This run uses the ASAP7 PDK with modified .lib files. The gates' delay, capacitance and power values were changed, so the results differ from those of the original ASAP7. The other PDK files (.lef, .gds, wire RC) are unchanged.

**src/rtl/poly_eval_horner_mp.sv**
```systemverilog
// Multi-point Horner evaluator: streams coefficients highest-degree first from a
// single-port memory and updates N_PTS lane accumulators per returned coefficient.
module poly_eval_horner_mp #(
  parameter string FIELD  = "GF256",
  parameter int    M      = 230,
  parameter int    N_PTS  = 4,
  parameter int    RD_LAT = 1
) (
  input  logic                     i_clk,
  input  logic                     i_rst,
  input  logic                     i_start,
  input  logic [8*N_PTS-1:0]       i_r,
  input  logic [$clog2(M+1)-1:0]   i_len,
  output logic [$clog2(M)-1:0]     o_q_addr,
  output logic                     o_q_rd,
  input  logic [7:0]               i_q,
  output logic [8*N_PTS-1:0]       o_eval,
  output logic                     o_busy,
  output logic                     o_done
);
  localparam int LW      = $clog2(M+1);
  localparam int AW      = $clog2(M);
  localparam bit IS_P251 = (FIELD == "P251");

  typedef enum logic [1:0] {IDLE, FETCH, DRAIN, DONE} state_t;

  state_t            state, state_nxt;
  logic [AW-1:0]     addr, addr_nxt;
  logic [LW-1:0]     len_clamp;
  logic [RD_LAT-1:0] vld_p, vld_nxt;
  logic              start_ok;
  logic              tail_empty;
  logic [7:0]        r_p0   [N_PTS];
  logic [7:0]        acc_p1 [N_PTS];

  function automatic logic [7:0] gf_mul(input logic [7:0] a, input logic [7:0] b);
    logic [7:0] p;
    logic [7:0] x;
    p = '0;
    x = a;
    for (int i = 0; i < 8; i++) begin
      if (b[i]) p = p ^ x;
      x = {x[6:0], 1'b0} ^ (x[7] ? 8'h1B : 8'h00);
    end
    return p;
  endfunction

  function automatic logic [7:0] p251_mac(input logic [7:0] acc, input logic [7:0] r,
                                          input logic [7:0] q);
    logic [7:0]  q_red;
    logic [15:0] prod;
    logic [7:0]  prod_red;
    logic [8:0]  sum;
    q_red    = (q >= 8'd251) ? q - 8'd251 : q;
    prod     = {8'd0, acc} * {8'd0, r};
    prod_red = 8'(prod % 16'd251);
    sum      = {1'b0, prod_red} + {1'b0, q_red};
    return (sum >= 9'd251) ? 8'(sum - 9'd251) : sum[7:0];
  endfunction

  function automatic logic [7:0] lane_step(input logic [7:0] acc, input logic [7:0] r,
                                           input logic [7:0] q);
    if (IS_P251) return p251_mac(acc, r, q);
    return gf_mul(acc, r) ^ q;
  endfunction

  assign start_ok  = (state == IDLE) && i_start;
  assign len_clamp = (i_len > LW'(M)) ? LW'(M) : i_len;

  always_comb begin
    vld_nxt    = '0;
    vld_nxt[0] = o_q_rd;
    tail_empty = 1'b1;
    for (int i = 1; i < RD_LAT; i++) vld_nxt[i] = vld_p[i-1];
    for (int i = 0; i < RD_LAT - 1; i++) if (vld_p[i]) tail_empty = 1'b0;
  end

  // L=0 runs go through an empty DRAIN so o_done lands one cycle after the start edge
  always_comb begin
    state_nxt = state;
    addr_nxt  = addr;
    case (state)
      IDLE: begin
        if (i_start) begin
          if (len_clamp == '0) begin
            state_nxt = DRAIN;
            addr_nxt  = '0;
          end else begin
            state_nxt = FETCH;
            addr_nxt  = AW'(len_clamp - LW'(1));
          end
        end
      end
      FETCH: begin
        if (addr == '0) state_nxt = DRAIN;
        else            addr_nxt  = addr - AW'(1);
      end
      DRAIN:   if (tail_empty) state_nxt = DONE;
      DONE:    state_nxt = IDLE;
      default: state_nxt = IDLE;
    endcase
  end

  always_ff @(posedge i_clk) begin
    if (i_rst) begin
      state <= IDLE;
      addr  <= '0;
      vld_p <= '0;
    end else begin
      state <= state_nxt;
      addr  <= addr_nxt;
      vld_p <= vld_nxt;
    end
  end

  // stage p0: points latched at start; stage p1: accumulate returned coefficient
  always_ff @(posedge i_clk) begin
    for (int k = 0; k < N_PTS; k++) begin
      if (start_ok) r_p0[k] <= i_r[8*k +: 8];
    end
  end

  always_ff @(posedge i_clk) begin
    for (int k = 0; k < N_PTS; k++) begin
      if (i_rst || start_ok)     acc_p1[k] <= '0;
      else if (vld_p[RD_LAT-1])  acc_p1[k] <= lane_step(acc_p1[k], r_p0[k], i_q);
    end
  end

  for (genvar k = 0; k < N_PTS; k++) begin : g_lane
    assign o_eval[8*k +: 8] = acc_p1[k];
  end

  assign o_q_addr = addr;
  assign o_q_rd   = (state == FETCH);
  assign o_busy   = (state == FETCH) || (state == DRAIN);
  assign o_done   = (state == DONE);

endmodule

```
**config.mk**
```make
export PLATFORM = asap7
export DESIGN_NAME = poly_eval_horner_mp
export DESIGN_NICKNAME = d
export VERILOG_FILES = /design/src/rtl/poly_eval_horner_mp.sv
export SDC_FILE = /design/constraint.sdc
export NUM_CORES = 1
export LEC_CHECK = 0
export ABC_CLOCK_PERIOD_IN_PS = 975
export BUFFER_PORTS_ARGS = -buffer_cell BUFx4_ASAP7_75t_R
export CAP_MARGIN = 30
export CORE_MARGIN = 2.5
export CORE_UTILIZATION = 61
export CORNER = TC
export DETAILED_ROUTE_END_ITERATION = 10
export GPL_TIMING_DRIVEN = 0
export PLACE_DENSITY = 0.83
export SLEW_MARGIN = 10
export SYNTH_ARGS = -nofsm -noshare
export SYNTH_HDL_FRONTEND = slang
export SYNTH_SLANG_ARGS = --single-unit
export TC_NLDM_LIB_FILES = /design/modified/asap7sc7p5t_AO_RVT_TT_nldm_211120.lib /design/modified/asap7sc7p5t_INVBUF_RVT_TT_nldm_220122.lib /design/modified/asap7sc7p5t_OA_RVT_TT_nldm_211120.lib /design/modified/asap7sc7p5t_SIMPLE_RVT_TT_nldm_211120.lib /design/modified/asap7sc7p5t_SEQ_RVT_TT_nldm_220123.lib
export TNS_END_PERCENT = 100
```
**constraint.sdc**
```tcl
# times in ps, capacitances in fF
create_clock -name i_clk -period 975 [get_ports i_clk]
set_input_delay 97.5 -clock i_clk [delete_from_list [all_inputs] [get_ports i_clk]]
set_output_delay 97.5 -clock i_clk [all_outputs]
set_load 2 [all_outputs]
```
**asap7_excerpts/config.mk**
```make
# Some lines of asap7/config.mk
# A value set with ?= is a default, which the design's own settings replace.
export DONT_USE_CELLS          = *x1p*_ASAP7* *xp*_ASAP7*
export DONT_USE_CELLS          += SDF* ICG*
export IO_PLACER_H             ?= M4
export IO_PLACER_V             ?= M5
export PLACE_DENSITY ?= 0.60
export MIN_ROUTING_LAYER       ?= M2
export MIN_CLK_ROUTING_LAYER   ?= M4
export MAX_ROUTING_LAYER       ?= M7
```
**asap7_excerpts/tech.lef**
```lef
# Some lines of asap7/lef/asap7_tech_1x_201209.lef
LAYER M1
  TYPE ROUTING ;
  DIRECTION VERTICAL ;
  PITCH 0.036 ;
  WIDTH 0.018 ;
END M1
LAYER M2
  TYPE ROUTING ;
  DIRECTION HORIZONTAL ;
  WIDTH 0.018 ;
  PITCH 0.045 0.036 ;
END M2
LAYER M3
  TYPE ROUTING ;
  DIRECTION VERTICAL ;
  PITCH 0.036 ;
  WIDTH 0.018 ;
END M3
LAYER M4
  TYPE ROUTING ;
  DIRECTION HORIZONTAL ;
  PITCH 0.048 ;
  WIDTH 0.024 ;
END M4
LAYER M5
  TYPE ROUTING ;
  DIRECTION VERTICAL ;
  PITCH 0.048 ;
  WIDTH 0.024 ;
END M5
LAYER M6
  TYPE ROUTING ;
  DIRECTION HORIZONTAL ;
  PITCH 0.064 ;
  WIDTH 0.032 ;
END M6
LAYER M7
  TYPE ROUTING ;
  DIRECTION VERTICAL ;
  PITCH 0.064 ;
  WIDTH 0.032 ;
  TYPE ROUTING ;
  DIRECTION VERTICAL ;
END M7
# Some lines of asap7/lef/asap7sc7p5t_28_R_1x_220121a.lef
SITE asap7sc7p5t
  CLASS CORE ;
  SIZE 0.054 BY 0.270 ;
END asap7sc7p5t
```
**asap7_excerpts/setRC.tcl**
```tcl
# Some lines of asap7/setRC.tcl
# Resistance in kohm and capacitance in fF, per um of wire. Final timing uses extracted values instead.
set_layer_rc -layer M2 -resistance 4.62311E-02 -capacitance 1.84542E-01
set_layer_rc -layer M3 -resistance 3.63251E-02 -capacitance 1.53955E-01
set_layer_rc -layer M4 -resistance 2.03083E-02 -capacitance 1.89434E-01
set_layer_rc -layer M5 -resistance 1.93005E-02 -capacitance 1.71593E-01
set_layer_rc -layer M6 -resistance 1.18619E-02 -capacitance 1.76146E-01
set_layer_rc -layer M7 -resistance 1.25311E-02 -capacitance 1.47030E-01
set_wire_rc -signal -resistance 3.23151E-02 -capacitance 1.73323E-01
set_wire_rc -clock -resistance 5.13971E-02 -capacitance 1.44549E-01
```
**asap7_excerpts/modified/cells.lib**
```liberty
/* modified .lib (not the original values) */
/* Excerpt of the modified library that the flow read. It holds, for a selection of cell families,
   the type with the most total area after synthesis of the first run. Some cells of the worst setup
   path after layout of the first run are included. Delay tables are given for some arcs of that
   path, cut to the rows and columns near its slews and loads. Of an arc's conditions, only those
   that set its delay on the path are kept. Further tables are examples, with their first few index
   points only. All files have the units and conditions of the first. Other cells, attributes and
   tables are omitted. */
/* /design/modified/asap7sc7p5t_AO_RVT_TT_nldm_211120.lib (modified) */
library (asap7sc7p5t_AO_RVT_TT_nldm_211120) {
  delay_model : table_lookup;
  capacitive_load_unit (1,ff);
  leakage_power_unit : "1pW";
  time_unit : "1ps";
  voltage_unit : "1V";
  nom_voltage : 0.7;
  lu_table_template (delay_template_7x7_x1) {
    variable_1 : input_net_transition;
    variable_2 : total_output_net_capacitance;
  }
  cell (AO21x1_ASAP7_75t_R) {
    area : 0.08748;
    leakage_power () {
      value : 120.12;
    }
    pin (Y) {
      direction : output;
      function : "(A1 * A2) + (B)";
    }
    pin (A1) {
      direction : input;
      capacitance : 0.428139;
      rise_capacitance : 0.428139;
      fall_capacitance : 0.421559;
    }
    pin (A2) {
      direction : input;
      capacitance : 0.438915;
      rise_capacitance : 0.438915;
      fall_capacitance : 0.4386;
    }
    pin (B) {
      direction : input;
      capacitance : 0.439467;
      rise_capacitance : 0.434673;
      fall_capacitance : 0.439467;
    }
  }
  cell (AOI211x1_ASAP7_75t_R) {
    area : 0.17496;
    pin (Y) {
      direction : output;
      function : "(!A1 * !B * !C) + (!A2 * !B * !C)";
      timing () {
        related_pin : "A2";
        timing_sense : negative_unate;
        timing_type : combinational;
        cell_fall (delay_template_7x7_x1) {
          index_1 ("10, 20, 40, 80");
          index_2 ("0.72, 1.44");
          values ( \
            "22.4421, 28.2627", \
            "26.6921, 32.5165", \
            "34.5028, 41.5728", \
            "45.9276, 54.8758" \
          );
        }
      }
      timing () {
        related_pin : "B";
        timing_sense : negative_unate;
        timing_type : combinational;
        when : "(!A1 * A2 * !C)";
        cell_rise (delay_template_7x7_x1) {
          index_1 ("20, 40, 80");
          index_2 ("1.44, 2.88");
          values ( \
            "28.7829, 40.321", \
            "34.7535, 47.2529", \
            "43.3587, 58.3893" \
          );
        }
      }
    }
    pin (A1) {
      direction : input;
      capacitance : 0.632441;
      rise_capacitance : 0.626288;
      fall_capacitance : 0.632441;
    }
    pin (A2) {
      direction : input;
      capacitance : 0.696895;
      rise_capacitance : 0.684741;
      fall_capacitance : 0.696895;
    }
    pin (B) {
      direction : input;
      capacitance : 0.678117;
      rise_capacitance : 0.667562;
      fall_capacitance : 0.678117;
    }
    pin (C) {
      direction : input;
      capacitance : 0.742426;
      rise_capacitance : 0.742426;
      fall_capacitance : 0.741903;
    }
  }
}
/* /design/modified/asap7sc7p5t_INVBUF_RVT_TT_nldm_220122.lib (modified) */
library (asap7sc7p5t_INVBUF_RVT_TT_nldm_211120) {
  lu_table_template (delay_template_7x7_x1) {
    variable_1 : input_net_transition;
    variable_2 : total_output_net_capacitance;
  }
  cell (BUFx12f_ASAP7_75t_R) {
    area : 0.26244;
    pin (Y) {
      direction : output;
      function : "A";
      timing () {
        related_pin : "A";
        timing_sense : positive_unate;
        timing_type : combinational;
        cell_fall (delay_template_7x7_x1) {
          index_1 ("40, 80");
          index_2 ("5.76, 11.52, 23.04");
          values ( \
            "20.4157, 22.2184, 25.2067", \
            "26.461, 28.4109, 31.5335" \
          );
        }
      }
    }
    pin (A) {
      direction : input;
      capacitance : 2.38974;
      rise_capacitance : 2.38974;
      fall_capacitance : 2.38824;
    }
  }
  cell (BUFx2_ASAP7_75t_R) {
    area : 0.0729;
    leakage_power () {
      value : 219.646;
    }
    pin (Y) {
      direction : output;
      function : "A";
    }
    pin (A) {
      direction : input;
      capacitance : 0.544965;
      rise_capacitance : 0.544965;
      fall_capacitance : 0.544915;
    }
  }
  cell (INVx1_ASAP7_75t_R) {
    area : 0.04374;
    leakage_power () {
      value : 60.3674;
    }
    pin (Y) {
      direction : output;
      function : "!A";
      timing () {
        related_pin : "A";
        timing_sense : negative_unate;
        timing_type : combinational;
        cell_rise (delay_template_7x7_x1) {
          index_1 ("5, 10");
          index_2 ("0.72, 1.44, 2.88");
          values ( \
            "7.80508, 11.1206, 17.6003", \
            "9.83028, 13.126, 19.5636" \
          );
        }
      }
    }
    pin (A) {
      direction : input;
      capacitance : 0.452547;
      rise_capacitance : 0.452547;
      fall_capacitance : 0.452342;
    }
  }
}
/* /design/modified/asap7sc7p5t_OA_RVT_TT_nldm_211120.lib (modified) */
library (asap7sc7p5t_OA_RVT_TT_nldm_211120) {
  lu_table_template (delay_template_7x7_x1) {
    variable_1 : input_net_transition;
    variable_2 : total_output_net_capacitance;
  }
  cell (OA211x2_ASAP7_75t_R) {
    area : 0.11664;
    leakage_power () {
      value : 153.693;
    }
    pin (Y) {
      direction : output;
      function : "(A1 * B * C) + (A2 * B * C)";
      timing () {
        related_pin : "A1";
        timing_sense : positive_unate;
        timing_type : combinational;
        cell_rise (delay_template_7x7_x1) {
          index_1 ("5, 10");
          index_2 ("1.44, 2.88, 5.76");
          values ( \
            "22.6628, 26.2695, 32.2912", \
            "23.8766, 27.4878, 33.5024" \
          );
        }
      }
    }
    pin (A1) {
      direction : input;
      capacitance : 0.502735;
      rise_capacitance : 0.497617;
      fall_capacitance : 0.502735;
    }
    pin (A2) {
      direction : input;
      capacitance : 0.532415;
      rise_capacitance : 0.532151;
      fall_capacitance : 0.532415;
    }
    pin (B) {
      direction : input;
      capacitance : 0.405626;
      rise_capacitance : 0.405626;
      fall_capacitance : 0.399175;
    }
    pin (C) {
      direction : input;
      capacitance : 0.416588;
      rise_capacitance : 0.416588;
      fall_capacitance : 0.407732;
    }
  }
}
/* /design/modified/asap7sc7p5t_SIMPLE_RVT_TT_nldm_211120.lib (modified) */
library (asap7sc7p5t_SIMPLE_RVT_TT_nldm_211120) {
  lu_table_template (delay_template_7x7_x1) {
    variable_1 : input_net_transition;
    variable_2 : total_output_net_capacitance;
  }
  power_lut_template (power_template_7x7_x1) {
    variable_1 : input_transition_time;
    variable_2 : total_output_net_capacitance;
  }
  cell (AND2x2_ASAP7_75t_R) {
    area : 0.08748;
    leakage_power () {
      value : 211.198;
    }
    pin (Y) {
      direction : output;
      function : "(A * B)";
      timing () {
        related_pin : "A";
        timing_sense : positive_unate;
        timing_type : combinational;
        cell_rise (delay_template_7x7_x1) {
          index_1 ("5, 10");
          index_2 ("1.44, 2.88, 5.76");
          values ( \
            "18.2481, 21.613, 27.4593", \
            "19.3856, 22.7404, 28.6091" \
          );
        }
      }
    }
    pin (A) {
      direction : input;
      capacitance : 0.488159;
      rise_capacitance : 0.488159;
      fall_capacitance : 0.474804;
    }
    pin (B) {
      direction : input;
      capacitance : 0.531585;
      rise_capacitance : 0.531285;
      fall_capacitance : 0.531585;
    }
  }
  cell (NAND2x1_ASAP7_75t_R) {
    area : 0.08748;
    leakage_power () {
      value : 79.3749;
    }
    pin (Y) {
      direction : output;
      function : "(!A) + (!B)";
      timing () {
        related_pin : "A";
        timing_sense : negative_unate;
        timing_type : combinational;
        cell_rise (delay_template_7x7_x1) {
          index_1 ("5, 10, 20");
          index_2 ("0.72, 1.44, 2.88");
          values ( \
            "14.4242, 18.5444, 26.5807", \
            "16.8086, 21.0641, 29.0735", \
            "21.8935, 26.0688, 34.1775" \
          );
        }
      }
    }
    pin (A) {
      direction : input;
      capacitance : 0.92087;
      rise_capacitance : 0.92087;
      fall_capacitance : 0.887193;
    }
    pin (B) {
      direction : input;
      capacitance : 0.921008;
      rise_capacitance : 0.919624;
      fall_capacitance : 0.921008;
    }
  }
  cell (NOR2x1_ASAP7_75t_R) {
    area : 0.08748;
    leakage_power () {
      value : 98.4754;
    }
    pin (Y) {
      direction : output;
      function : "(!A * !B)";
      internal_power () {
        related_pin : "B";
        rise_power (power_template_7x7_x1) {
          index_1 ("5, 10, 20");
          index_2 ("0.72, 1.44");
          values ( \
            "0.260012, 0.265108", \
            "0.251769, 0.25961", \
            "0.246109, 0.250287" \
          );
        }
      }
    }
    pin (A) {
      direction : input;
      capacitance : 1.00136;
      rise_capacitance : 0.963743;
      fall_capacitance : 1.00136;
    }
    pin (B) {
      direction : input;
      capacitance : 1.01718;
      rise_capacitance : 1.01718;
      fall_capacitance : 1.01471;
    }
  }
  cell (NOR3x1_ASAP7_75t_R) {
    area : 0.16038;
    pin (Y) {
      direction : output;
      function : "(!A * !B * !C)";
      timing () {
        related_pin : "C";
        timing_sense : negative_unate;
        timing_type : combinational;
        cell_fall (delay_template_7x7_x1) {
          index_1 ("20, 40, 80");
          index_2 ("1.44, 2.88, 5.76");
          values ( \
            "22.205, 27.82, 38.7919", \
            "29.5718, 35.9641, 46.9897", \
            "40.3148, 48.6619, 62.6764" \
          );
        }
      }
    }
    pin (A) {
      direction : input;
      capacitance : 1.31584;
      rise_capacitance : 1.31584;
      fall_capacitance : 1.31276;
    }
    pin (B) {
      direction : input;
      capacitance : 1.27821;
      rise_capacitance : 1.22697;
      fall_capacitance : 1.27821;
    }
    pin (C) {
      direction : input;
      capacitance : 1.2352;
      rise_capacitance : 1.17855;
      fall_capacitance : 1.2352;
    }
  }
  cell (OR2x2_ASAP7_75t_R) {
    area : 0.08748;
    leakage_power () {
      value : 265.829;
    }
    pin (Y) {
      direction : output;
      function : "(A) + (B)";
    }
    pin (A) {
      direction : input;
      capacitance : 0.481381;
      rise_capacitance : 0.470685;
      fall_capacitance : 0.481381;
    }
    pin (B) {
      direction : input;
      capacitance : 0.494726;
      rise_capacitance : 0.494726;
      fall_capacitance : 0.493581;
    }
  }
  cell (OR3x1_ASAP7_75t_R) {
    area : 0.08748;
    pin (Y) {
      direction : output;
      function : "(A) + (B) + (C)";
      timing () {
        related_pin : "B";
        timing_sense : positive_unate;
        timing_type : combinational;
        cell_fall (delay_template_7x7_x1) {
          index_1 ("10, 20, 40");
          index_2 ("0.72, 1.44, 2.88");
          values ( \
            "21.7137, 24.4387, 28.9514", \
            "23.5342, 26.2604, 30.7706", \
            "26.9393, 29.6987, 34.2458" \
          );
        }
      }
    }
    pin (A) {
      direction : input;
      capacitance : 0.561934;
      rise_capacitance : 0.561934;
      fall_capacitance : 0.559941;
    }
    pin (B) {
      direction : input;
      capacitance : 0.525409;
      rise_capacitance : 0.514656;
      fall_capacitance : 0.525409;
    }
    pin (C) {
      direction : input;
      capacitance : 0.525681;
      rise_capacitance : 0.513924;
      fall_capacitance : 0.525681;
    }
  }
  cell (XNOR2x2_ASAP7_75t_R) {
    area : 0.16038;
    leakage_power () {
      value : 262.556;
    }
    pin (Y) {
      direction : output;
      function : "(A * B) + (!A * !B)";
      internal_power () {
        related_pin : "B";
        when : "!A";
        rise_power (power_template_7x7_x1) {
          index_1 ("5, 10, 20");
          index_2 ("1.44, 2.88, 5.76");
          values ( \
            "0.695361, 0.706491, 0.717428", \
            "0.689739, 0.700408, 0.710944", \
            "0.681461, 0.692129, 0.703265" \
          );
        }
      }
    }
    pin (A) {
      direction : input;
      capacitance : 1.06992;
      rise_capacitance : 1.06523;
      fall_capacitance : 1.06992;
    }
    pin (B) {
      direction : input;
      capacitance : 1.03438;
      rise_capacitance : 1.03438;
      fall_capacitance : 0.919347;
    }
  }
  cell (XOR2x1_ASAP7_75t_R) {
    area : 0.17496;
    pin (Y) {
      direction : output;
      function : "(A * !B) + (!A * B)";
      timing () {
        related_pin : "B";
        timing_sense : positive_unate;
        timing_type : combinational;
        when : "!A";
        cell_rise (delay_template_7x7_x1) {
          index_1 ("40, 80");
          index_2 ("2.88, 5.76, 11.52");
          values ( \
            "27.3678, 36.1344, 53.428", \
            "32.0048, 40.6931, 57.9797" \
          );
        }
      }
    }
    pin (A) {
      direction : input;
      capacitance : 1.6709;
      rise_capacitance : 1.6709;
      fall_capacitance : 1.65306;
    }
    pin (B) {
      direction : input;
      capacitance : 1.67484;
      rise_capacitance : 1.67484;
      fall_capacitance : 1.62888;
    }
  }
}
/* /design/modified/asap7sc7p5t_SEQ_RVT_TT_nldm_220123.lib (modified) */
library (asap7sc7p5t_SEQ_RVT_TT_nldm_220123) {
  lu_table_template (delay_template_7x7) {
    variable_1 : input_net_transition;
    variable_2 : total_output_net_capacitance;
  }
  power_lut_template (passive_power_template_7x1) {
    variable_1 : input_transition_time;
  }
  cell (DFFHQNx1_ASAP7_75t_R) {
    area : 0.2916;
    leakage_power () {
      value : 296.361;
    }
    pin (QN) {
      direction : output;
      function : "IQN";
      timing () {
        related_pin : "CLK";
        timing_sense : non_unate;
        timing_type : rising_edge;
        cell_fall (delay_template_7x7) {
          index_1 ("10, 20, 40");
          index_2 ("2.88, 5.76, 11.52");
          values ( \
            "60.0763, 72.3787, 92.7989", \
            "63.3148, 75.6203, 96.0476", \
            "68.8863, 81.1939, 101.636" \
          );
        }
      }
    }
    pin (CLK) {
      direction : input;
      capacitance : 0.356052;
      rise_capacitance : 0.35585;
      fall_capacitance : 0.356052;
      internal_power () {
        when : "(!D * !QN)";
        fall_power (passive_power_template_7x1) {
          index_1 ("5, 10");
          values ( \
            "0.625482, 0.621741" \
          );
        }
      }
    }
    pin (D) {
      direction : input;
      capacitance : 0.419117;
      rise_capacitance : 0.419117;
      fall_capacitance : 0.41678;
    }
    ff (IQN,IQNN) {
      clocked_on : "CLK";
      next_state : "!D";
    }
  }
}
```
# results with the modified .lib
# Yosys cells after proc, flatten, opt, wreduce, memory -nomap -nowiden
# Memory sizes are Yosys's and may differ from the RTL's.
# Cells that the tools add are included.
[totals]
output_inout_bits = 43
mem_bits_rw = 64
reg_bits = 11
mem_count = 2
[mem_list]
columns = ["memory", "depth", "word_bits", "read_ports", "rd_clocked_by_memory_dff", "wr", "line_no", "rtl"]
rows = [
  ["acc_p1", 4, 8, 4, 0, 4, "34", "logic [7:0] acc_p1 [N_PTS];"],
  ["r_p0", 4, 8, 4, 0, 4, "33", "logic [7:0] r_p0 [N_PTS];"],
]
[op_classes]
bitwise_logic = 64
addsub = 2
n_eq_ne = 6
n_lt_le_gt_ge = 1
n_reduce_logical = 9
mux = 144
[ops]
columns = ["operator", "count"]
rows = [
  ["$mux 8", 104],
  ["$xor 8x8->8", 32],
  ["$xor 8x5->8", 28],
  ["$mux 5", 28],
  ["$logic_not 8->1", 2],
  ["$pmux 8 s2", 1],
  ["$sub 8x1->8 const B", 2],
  ["$gt 8x8->1 const B", 1],
  ["$pmux 2 s4", 1],
  ["$mux 1", 7],
  ["$mux 2", 3],
  ["$eq 2x2->1 const B", 2],
  ["$ne 2x2->1 const B", 2],
  ["$or 1x1->1", 4],
  ["$reduce_and 3->1", 1],
  ["$eq 2x1->1 const B", 1],
  ["$logic_not 2->1", 1],
  ["$logic_or 1x1->1", 2],
  ["$ne 2x1->1 const B", 1],
  ["$reduce_and 2->1", 1],
  ["$reduce_bool 2->1", 1],
  ["$logic_and 1x1->1", 1],
]

# Logic depth before layout (Yosys ltp)
# Gate-level depths: netlist of the first run.
[depth]
depth_word = 34
depth_mapped = 9
depth_no_buf = 7

# Worst setup path before layout of the first run
# Ideal clock, no wire load.
[synth_timing]
path_kind = "input to register"
startpoint = "input port i_q[3]"
endpoint = "memory acc_p1[1][3]"
n_path_buf = 2
cell_stages = 9
t_arrival_ps = 331.8
path_slack_ps = 638.6
required_time_ps = 970.4
path_cell_list = "BUFx2 OR3x1 OA211x2 OR3x1 AOI211x1 NOR3x1 OR3x1 AO32x1 BUFx2"
[synth_lines]
columns = ["element", "line_no", "rtl"]
rows = [
  ["start: declaration", "16", "input logic [7:0] i_q,"],
  ["end: declaration", "34", ""],
]

# Cells and area after synthesis of the first run, for the excerpt's cell types
[synth_cells_by_type]
columns = ["cell", "count", "area_um2"]
rows = [
  ["XNOR2x2", 300, 48.114],
  ["DFFHQNx1", 75, 21.870],
  ["NOR2x1", 180, 15.746],
  ["BUFx2", 97, 7.071],
  ["AO21x1", 47, 4.112],
  ["AOI211x1", 21, 3.674],
  ["OR2x2", 42, 3.674],
  ["INVx1", 74, 3.237],
  ["OA211x2", 26, 3.033],
  ["AND2x2", 30, 2.624],
  ["OR3x1", 30, 2.624],
  ["NAND2x1", 19, 1.662],
  ["NOR3x1", 5, 0.802],
  ["BUFx12f", 1, 0.262],
  ["XOR2x1", 1, 0.175],
  ["types not in the excerpt (22)", 133, 16.796],
  ["all cells", 1081, 135.477],
]

# Cell delays on the worst setup path of the routed design of the first run
# Extracted parasitics: loads include the wires, and delays are computed at the effective capacitance, not at the whole load.
[layout_launch]
path_kind = "register to register"
launch_clock_arrival_ps = 46.4
[layout_path_arcs]
columns = ["cell", "pins", "edge_in_out", "input_wire_delay_ps", "input_slew_ps", "load_cap_fF", "cell_delay_ps", "t_out_ps"]
rows = [
  ["DFFHQNx1", "CLK -> QN", "rise -> fall", 0.0, 17.2, 4.25, 68.1, 114.5],
  ["BUFx12f", "A -> Y", "fall -> fall", 0.4, 45.1, 11.95, 21.8, 136.7],
  ["XNOR2x1", "B -> Y", "fall -> rise", 3.2, 14.7, 6.69, 27.9, 167.8],
  ["XOR2x1", "B -> Y", "rise -> rise", 0.5, 51.9, 3.67, 31.1, 199.3],
  ["AOI211x1", "A2 -> Y", "rise -> fall", 0.2, 32.2, 1.34, 37.1, 236.6],
  ["AOI211x1", "B -> Y", "fall -> rise", 0.1, 43.6, 1.94, 39.9, 276.6],
  ["NOR3x1", "C -> Y", "rise -> fall", 0.1, 52.6, 1.75, 34.5, 311.2],
  ["OR3x1", "B -> Y", "fall -> fall", 0.0, 34.2, 0.41, 24.8, 336.0],
  ["AO32x1", "A2 -> Y", "fall -> fall", 0.0, 7.7, 0.69, 39.0, 375.0],
  ["BUFx3", "A -> Y", "fall -> fall", 0.1, 17.4, 0.46, 14.5, 389.5],
]
[layout_path_end]
t_arrival_ps = 389.6
required_time_ps = 1021.1
path_slack_ps = 631.6

# results with the modified .lib
==> flow_metrics.py, run 1 <==
metrics = {
    "timing": {
        "slew_headroom_pct": 71.0,
        "finalSetupTns_ps": 0,
        "period_needed_ps": 343,
        "fmax_ghz": 2.91,
        "rsz0062_at_grt": "no",
        "finalMaxSlewViolations": 0,
        "hold_viol": 0,
        "setup_viol": 0,
        "fin_skew_ps": 3.23,
        "worstMarginPinSlew_ps": 92.8,
        "final.period_utilization_pct": 35.2,
    },
    "setup_path": {
        "crit_top_cell": "AOI211x1",
        "crit_buf_inv": 2,
        "r2r_start": "acc_p1[3][5]",
        "cp-endpoint": "acc_p1[3][4]",
        "max_stage_delay_ps": 68,
        "path_cells": "BUFx12f > XNOR2x1 > XOR2x1 > AOI211x1 > AOI211x1 > NOR3x1 > OR3x1 > AO32x1 > BUFx3",
        "regToRegEndpoint": "acc_p1[3][4]",
        "criticalPathCategory": "reg -> reg",
        "reg2reg_slack_ps": 632,
        "ff2ff_path_depth": 9,
        "cp.depth": 9,
        "worstPathArrival_ps": 390,
        "critPathTopFamily": "compound AO/OA/AOI/OAI gates",
        "cp.required_ps": 1021,
        "crit_path_top_delay_cell": "DFFHQNx1",
        "startpoint": "acc_p1[3][5]",
        "endpoint_kind": "flip-flop",
        "cp-start-kind": "flip-flop",
        "crit_path_max_fanout": 10,
    },
    "cts": {
        "htree_levels": 3,
        "clk_path_buf_depth": 2,
        "clkSinkCount": 75,
        "clkLatencyLatePin_ps": 47,
        "cts_resized": 0,
        "cts_tree": "built",
        "postCtsHoldBufs": 0,
        "root_buffer": "BUFx4",
        "numCtsBuffers": 9,
        "post-cts-setup-buffers": 0,
        "path_clk_slew_ps": 17,
    },
    "cells_and_area": {
        "drive_gt1_share_pct": 54.2,
        "areaGrowthSynthToFinish_pct": 10.4,
        "mostFrequentLayoutCell": "XNOR2x2",
        "design_area_um2": 150,
        "layout_common_cells": "300 x XNOR2x2, 180 x NOR2x1, 100 x BUFx4",
        "diodes": 0,
        "nNetsFinal": 1234,
    },
    "die": {
        "dieArea_um2": 396,
        "die_x_um": 19.9,
        "io_pins": 94,
        "rows": 54,
        "core_um2": 217,
        "die-height_um": 19.9,
        "start_util_pct": 62.6,
    },
    "yosys": {
        "synth_fp_nets": 1132,
        "synth_sequential_area_ratio_pct": 16.1,
        "synth_cell_types": 37,
        "ys_async_sr_fraction_pct": 0,
        "synth_seq_cells": 75,
        "avgSynthCellArea_um2": 0.125,
        "synthCells": 1081,
        "yosysWarnings": 1,
        "synth_flop_cell": "DFFHQNx1",
        "netlist_area_um2": 135,
    },
    "routing": {
        "routed_wl_mm": 2.81,
        "postRouteAntennaNets": 0,
        "via_per_inst": 6.97,
        "drtPass1Iterations": 3,
        "via_count": 9039,
        "route.detailed.drc": 0,
        "drt-initial-drc-count": 115,
        "wl_per_cell_um": 2.17,
    },
    "placement": {
        "dpl_cell_area_um2": 148,
        "gp_congestion": 0.570,
        "portBuffers": 91,
        "dp_hpwl_mm": 2.19,
    },
    "power": {
        "seqPwrFrac_pct": 19.9,
        "p_int_mw": 0.497,
        "swShare_pct": 33.4,
        "p_per_area_nw_per_um2": 4990,
        "leakagePower_nw": 183,
        "power_frac_clock_pct": 8.8,
        "netSwitchingPower_mw": 0.249,
        "p_comb_share_pct": 71.3,
        "vdd_drop_max_mv": 1.60,
    },
    "run": {
        "max_cap_violations": 0,
    },
    "global_route": {
        "grt_usage_pct": 8.56,
        "grt_max_degree": 13,
        "grt_pass1_wl_mm": 4.34,
        "grt_pass1_vias": 8496,
        "grt-ovfl-total": 0,
    },
    "run_status": {
        "status": "finished, final reports clean",
    },
    "hold_path": {
        "min_path_type": "reg -> reg",
    },
}
sequential cells by signal, indices dropped and copies added (netlist names):
signal and cells:
acc_p1 32, o_q_addr 8, r_p0 32, state 2
vld_p 1
kinds of logic after synthesis:
kind of cell | after synthesis | share of synthesized area, %
AO/OA/AOI/OAI | 172 | 15.4
XOR/XNOR | 320 | 37.9
buffers and inverters | 182 | 8.51
flip-flops | 75 | 16.1
AND/OR/NAND/NOR | 332 | 22.0
cell usage after synthesis (6+ instances only):
library cell / number / share of area (%)
XNOR2x2: 300 / 36
NOR2x1: 180 / 12
BUFx2: 97 / 5.2
DFFHQNx1: 75 / 16
INVx1: 74 / 2.4
AO21x1: 47 / 3.0
OR2x2: 42 / 2.7
AND2x2: 30 / 1.9
OR3x1: 30 / 1.9
OA211x2: 26 / 2.2
AO22x1: 25 / 2.4
AOI211x1: 21 / 2.7
NAND2x1: 19 / 1.2
XOR2x2: 15 / 1.8
AND3x1: 14 / 0.90
OAI21x1: 14 / 1.2
OA21x2: 11 / 0.83
OAI22x1: 6 / 0.65
power by group through the flow:
stage,sequential [mW],clock [mW],combinational (mW)
global route,0.150,0.0689,0.550
detailed placement,0.152,0,0.531
CTS,0.149,0.0667,0.532
global placement,0.152,0,0.527
floorplan,0.151,0,0.470
finish,0.149,0.0660,0.532
per-layer routing:
layer  vias up  routed length, µm  GRT usage, %
M7           -                  0             0
M6           0                  0             0
M5           2                 94          1.99
M4          66                287          2.95
M3         433               1370          17.5
M2        4930               1050          18.9
M1        3608                  -             -
area by class of cell:
type                    count  area [µm²]
multi-input cells         824         102
fillers                  1138        67.0
flip-flops and latches     75        21.9
repair buffers             91        9.29
plain buffers             106        8.18
inverters                  76        3.35
well taps                 108        3.15
clock buffers              13        1.39
clock inverters             3       0.219
metrics by stage:
| stage | std cells | setup WS, ps | total power, mW | hold slack, ps | utilization [%] |
|---|---|---|---|---|---|
| after floorplan | 1081 | 639 | 0.621 | 60.7 | - |
| final | 1296 | 632 | 0.747 | 64.3 | 69.1 |
| after detailed placement | 1280 | 625 | 0.683 | 64.2 | 68.3 |
| after global routing | 1296 | 620 | 0.768 | 66.4 | 69.1 |
| after global placement | 1280 | 629 | 0.679 | 64.1 | 68.3 |
| after CTS | 1296 | 634 | 0.748 | 64.3 | 69.1 |
worst reg2reg max path: stages (launching register included):
cell	delay (ps)
DFFHQNx1	68
BUFx12f	22
XNOR2x1	31
XOR2x1	32
AOI211x1	37
AOI211x1	40
NOR3x1	35
OR3x1	25
AO32x1	39
BUFx3	15
how the worst min path moves through the flow:
stage	from	end	slack, ps	depth (start not counted)
final	acc_p1[2][1]	acc_p1[2][1]	64	2
after global routing	acc_p1[2][1]	acc_p1[2][1]	66	2
after CTS	acc_p1[2][1]	acc_p1[2][1]	64	2
after detailed placement	acc_p1[2][1]	acc_p1[2][1]	64	2
after global placement	acc_p1[2][1]	acc_p1[2][1]	64	2
after floorplan	acc_p1[2][1]	acc_p1[2][1]	61	2
No activity file was read; power rests on OpenSTA's default activity.
==> run 2, diff against run 1 <==
--- a/config.mk
+++ b/config.mk
@@ -5,15 +5,16 @@
 export SDC_FILE = /design/constraint.sdc
 export NUM_CORES = 1
 export LEC_CHECK = 0
-export ABC_CLOCK_PERIOD_IN_PS = 975
+export ABC_AREA = 1
+export ABC_CLOCK_PERIOD_IN_PS = 280
 export BUFFER_PORTS_ARGS = -buffer_cell BUFx4_ASAP7_75t_R
 export CAP_MARGIN = 30
 export CORE_MARGIN = 2.5
-export CORE_UTILIZATION = 61
+export CORE_UTILIZATION = 55
 export CORNER = TC
 export DETAILED_ROUTE_END_ITERATION = 10
 export GPL_TIMING_DRIVEN = 0
-export PLACE_DENSITY = 0.83
+export PLACE_DENSITY = 0.79
 export SLEW_MARGIN = 10
 export SYNTH_ARGS = -nofsm -noshare
 export SYNTH_HDL_FRONTEND = slang
==> constraint.sdc (replaced) <==
# times in ps, capacitances in fF
create_clock -name i_clk -period 280 [get_ports i_clk]
set_input_delay 28 -clock i_clk [delete_from_list [all_inputs] [get_ports i_clk]]
set_output_delay 28 -clock i_clk [all_outputs]
set_load 2 [all_outputs]
# results with the modified .lib
==> run 2 against run 1 <==
The run now ends with negative setup slack unresolved. Clock power increased to 3.2 times the previous value. First-iteration DRC count rose by 18%. Fmax grew 21%. Critical path depth grew 1. Non-clock buffer count increased by 61. Worst hold slack got worse by 59 ps. Register-to-register slack worse by 640 ps. Clock-buffer cell count fell by 2. Flip-flop and latch count unchanged. Critical path type unchanged.
==> flow_metrics.py, run 2 <==
metrics = {
    "cells_and_area": {
        "drive_gt1_share_pct": 55.3,
        "mostFrequentLayoutCell": "XOR2x2",
        "nNetsFinal": 1298,
        "multi_input_area_um2": 99.5,
        "fin_util_pct": 66.8,
        "areaGrowthSynthToFinish_pct": 18.5,
        "layout_common_cells": "261 x XOR2x2, 217 x NOR2x1, 102 x BUFx4",
        "layoutNonFillerInstCount": 1363,
        "n_fill_cell": 1180,
        "ff_latch_area_um2": 21.9,
        "diodes": 0,
        "design_area_um2": 155,
    },
    "yosys": {
        "synth_seq_cells": 75,
        "synth_cell_types": 30,
        "synth-xor-area-share_pct": 41.2,
        "yosysWarnings": 1,
        "synth_fp_nets": 1103,
        "ys_async_sr_fraction_pct": 0,
        "synth_fa_ha_area_share_pct": 0,
        "yosysTopAreaCellShare_pct": 31.9,
        "synth_flop_cell": "DFFHQNx1",
        "yosysMostFrequentCell": "XOR2x2",
        "synthCells": 1052,
        "netlist_area_um2": 131,
        "yosys.area.top_type": "XOR2x2",
        "synth_common_cells": "261 x XOR2x2, 222 x NOR2x1, 85 x INVx1",
        "synth_comb_area_leader": "XOR/XNOR gates",
        "synth_area_leaders": "XOR2x2 32%, DFFHQNx1 17%, NOR2x1 15%",
        "synth-compound-area-share_pct": 10.3,
        "synth_sequential_area_ratio_pct": 16.7,
        "avgSynthCellArea_um2": 0.125,
        "synth-simple-area-share_pct": 23.7,
    },
    "cts": {
        "root_buffer": "BUFx4",
        "path_clk_slew_ps": 18,
        "clk_path_buf_depth": 2,
        "clkLatencyLatePin_ps": 47,
        "numCtsBuffers": 9,
        "cts_tree": "built",
        "htree_levels": 3,
        "clkSinkCount": 75,
    },
    "global_route": {
        "grt_usage_pct": 7.89,
        "m2_usage_pct": 16.9,
        "grt.busiest_layer": "M2",
        "use_m3_pct": 16.5,
        "grt_pass1_vias": 8174,
        "grt_max_degree": 13,
        "grt-ovfl-total": 0,
        "grt_pass1_wl_mm": 4.20,
        "grt_use_m4_pct": 2.77,
    },
    "routing": {
        "drt-initial-drc-count": 136,
        "routed_wl_mm": 2.77,
        "via_per_inst": 6.34,
        "drtPass1Iterations": 2,
        "via_count": 8641,
        "postRouteAntennaNets": 0,
        "wl_per_cell_um": 2.03,
        "route.detailed.drc": 0,
    },
    "timing": {
        "period_needed_ps": 284,
        "hold_viol": 0,
        "final.period_utilization_pct": 101,
        "worstMarginPinSlew_ps": 149,
        "setup_viol": 5,
        "fin_skew_ps": 2.89,
        "fmax_ghz": 3.52,
        "setup_slack_ps": -3.98,
        "rsz0062_at_grt": "yes",
        "finalMaxSlewViolations": 0,
        "finalSetupTns_ps": -9.75,
        "slew_headroom_pct": 53.5,
    },
    "die": {
        "start_util_pct": 56.4,
        "dieArea_um2": 418,
        "die-height_um": 20.4,
        "die_x_um": 20.4,
        "rows": 56,
        "core_um2": 233,
        "io_pins": 94,
    },
    "placement": {
        "dpl_cell_area_um2": 144,
        "gp_congestion": 0.556,
        "post-place-ws_ps": -25.3,
        "portBuffers": 93,
        "dp_hpwl_mm": 2.09,
        "dp.cells": 1257,
    },
    "setup_path": {
        "cp-endpoint": "acc_p1[3][4]",
        "endpoint_kind": "flip-flop",
        "startpoint": "acc_p1[3][7]",
        "regToRegEndpoint": "acc_p1[3][4]",
        "worstPathArrival_ps": 319,
        "cp-start-kind": "flip-flop",
        "r2r_start": "acc_p1[3][7]",
        "reg2reg_slack_ps": -4,
        "criticalPathCategory": "reg -> reg",
        "ff2ff_path_depth": 10,
        "cp.required_ps": 315,
        "crit_path_max_fanout": 7,
    },
    "run": {
        "max_cap_violations": 0,
    },
    "power": {
        "p_per_area_nw_per_um2": 32100,
        "vdd_drop_max_mv": 14.2,
        "leakagePower_nw": 214,
    },
    "hold_path": {
        "min_path_type": "in -> reg",
    },
    "run_status": {
        "status": "complete, but fails checks",
        "violations": "negative setup slack",
    },
}
==> run 2: cell types whose count changed after synthesis, moves of 19 or more <==
cell / change
AND2x2: +41
OR2x2: -40
XOR2x1: +24
XNOR2x2: -255
AOI211x1: -21
OA211x2: -25
NOR2x1: +42
BUFx2: -37
XOR2x2: +246
OAI21x1: +19
==> run 2: metrics by stage <==
stage                     total power [mW]  hold slack, ps
after global placement                4.37            44.2
after floorplan                       4.02            24.2
after detailed placement              4.39            44.5
final                                 4.98            5.68
after CTS                             4.80            3.32
after global routing                  5.13            3.87
==> run 2: repair_timing <==
item                       in CTS  in global routing
gates resized for setup        15                 24
setup endpoints to repair      41                 39
gates cloned                    1                  0
hold endpoints to repair        1                  0
pin swaps                      34                 64
setup buffers                  49                 49
hold buffers                    1                  0
==> run 2: logic make-up (layout without fill, tap and decap cells) <==
family          count (synthesis)  in the layout
simple gates                  349            349
flops                          75             75
compound gates                122            122
buf+inv                       172            370
xor+xnor                      334            335
==> run 2: power breakdown <==
group | internal, mW | switching, mW
registers | 0.589 | 0.0776
logic | 2.55 | 1.56
clock network | 0.109 | 0.103
total | 3.25 | 1.74
==> run 2: worst min-delay path by stage <==
stage	startpoint	endpoint	slack (ps)	depth (start not counted)
floorplan	i_rst	state[0]	24	1
global placement	i_rst	state[0]	44	2
detailed placement	i_rst	state[0]	45	2
CTS	i_rst	state[0]	3	3
global route	i_rst	state[0]	4	3
finish	i_rst	state[0]	6	3
==> run 2: worst max-delay path: stages (launching register included) <==
cell and delay (ps):
DFFHQNx1 53, BUFx6f 19, XOR2x1 21, XOR2x2 39, XOR2x1 26, XOR2x2 24
NOR2x1 13, XOR2x2 26, XOR2x2 27, OAI21x1 9, OAI21x1 11
==> run 2: cell type report <==
cell class                 count  area share [%]
multi-input combinational    806            64.0
buffer                        66            3.80
sequential                    75            14.1
clock buffer                  11           0.741
timing repair buffer         192            12.1
tap                          112            2.10
clock inverter                 4           0.197
inverter                      97            2.95
==> run 2: layer usage <==
| metal | vias to the layer above | wire, µm |
|---|---|---|
| M6 | 0 | 0 |
| M1 | 3510 | - |
| M5 | 0 | 88 |
| M3 | 378 | 1380 |
| M2 | 4696 | 1030 |
| M7 | - | 0 |
| M4 | 57 | 272 |
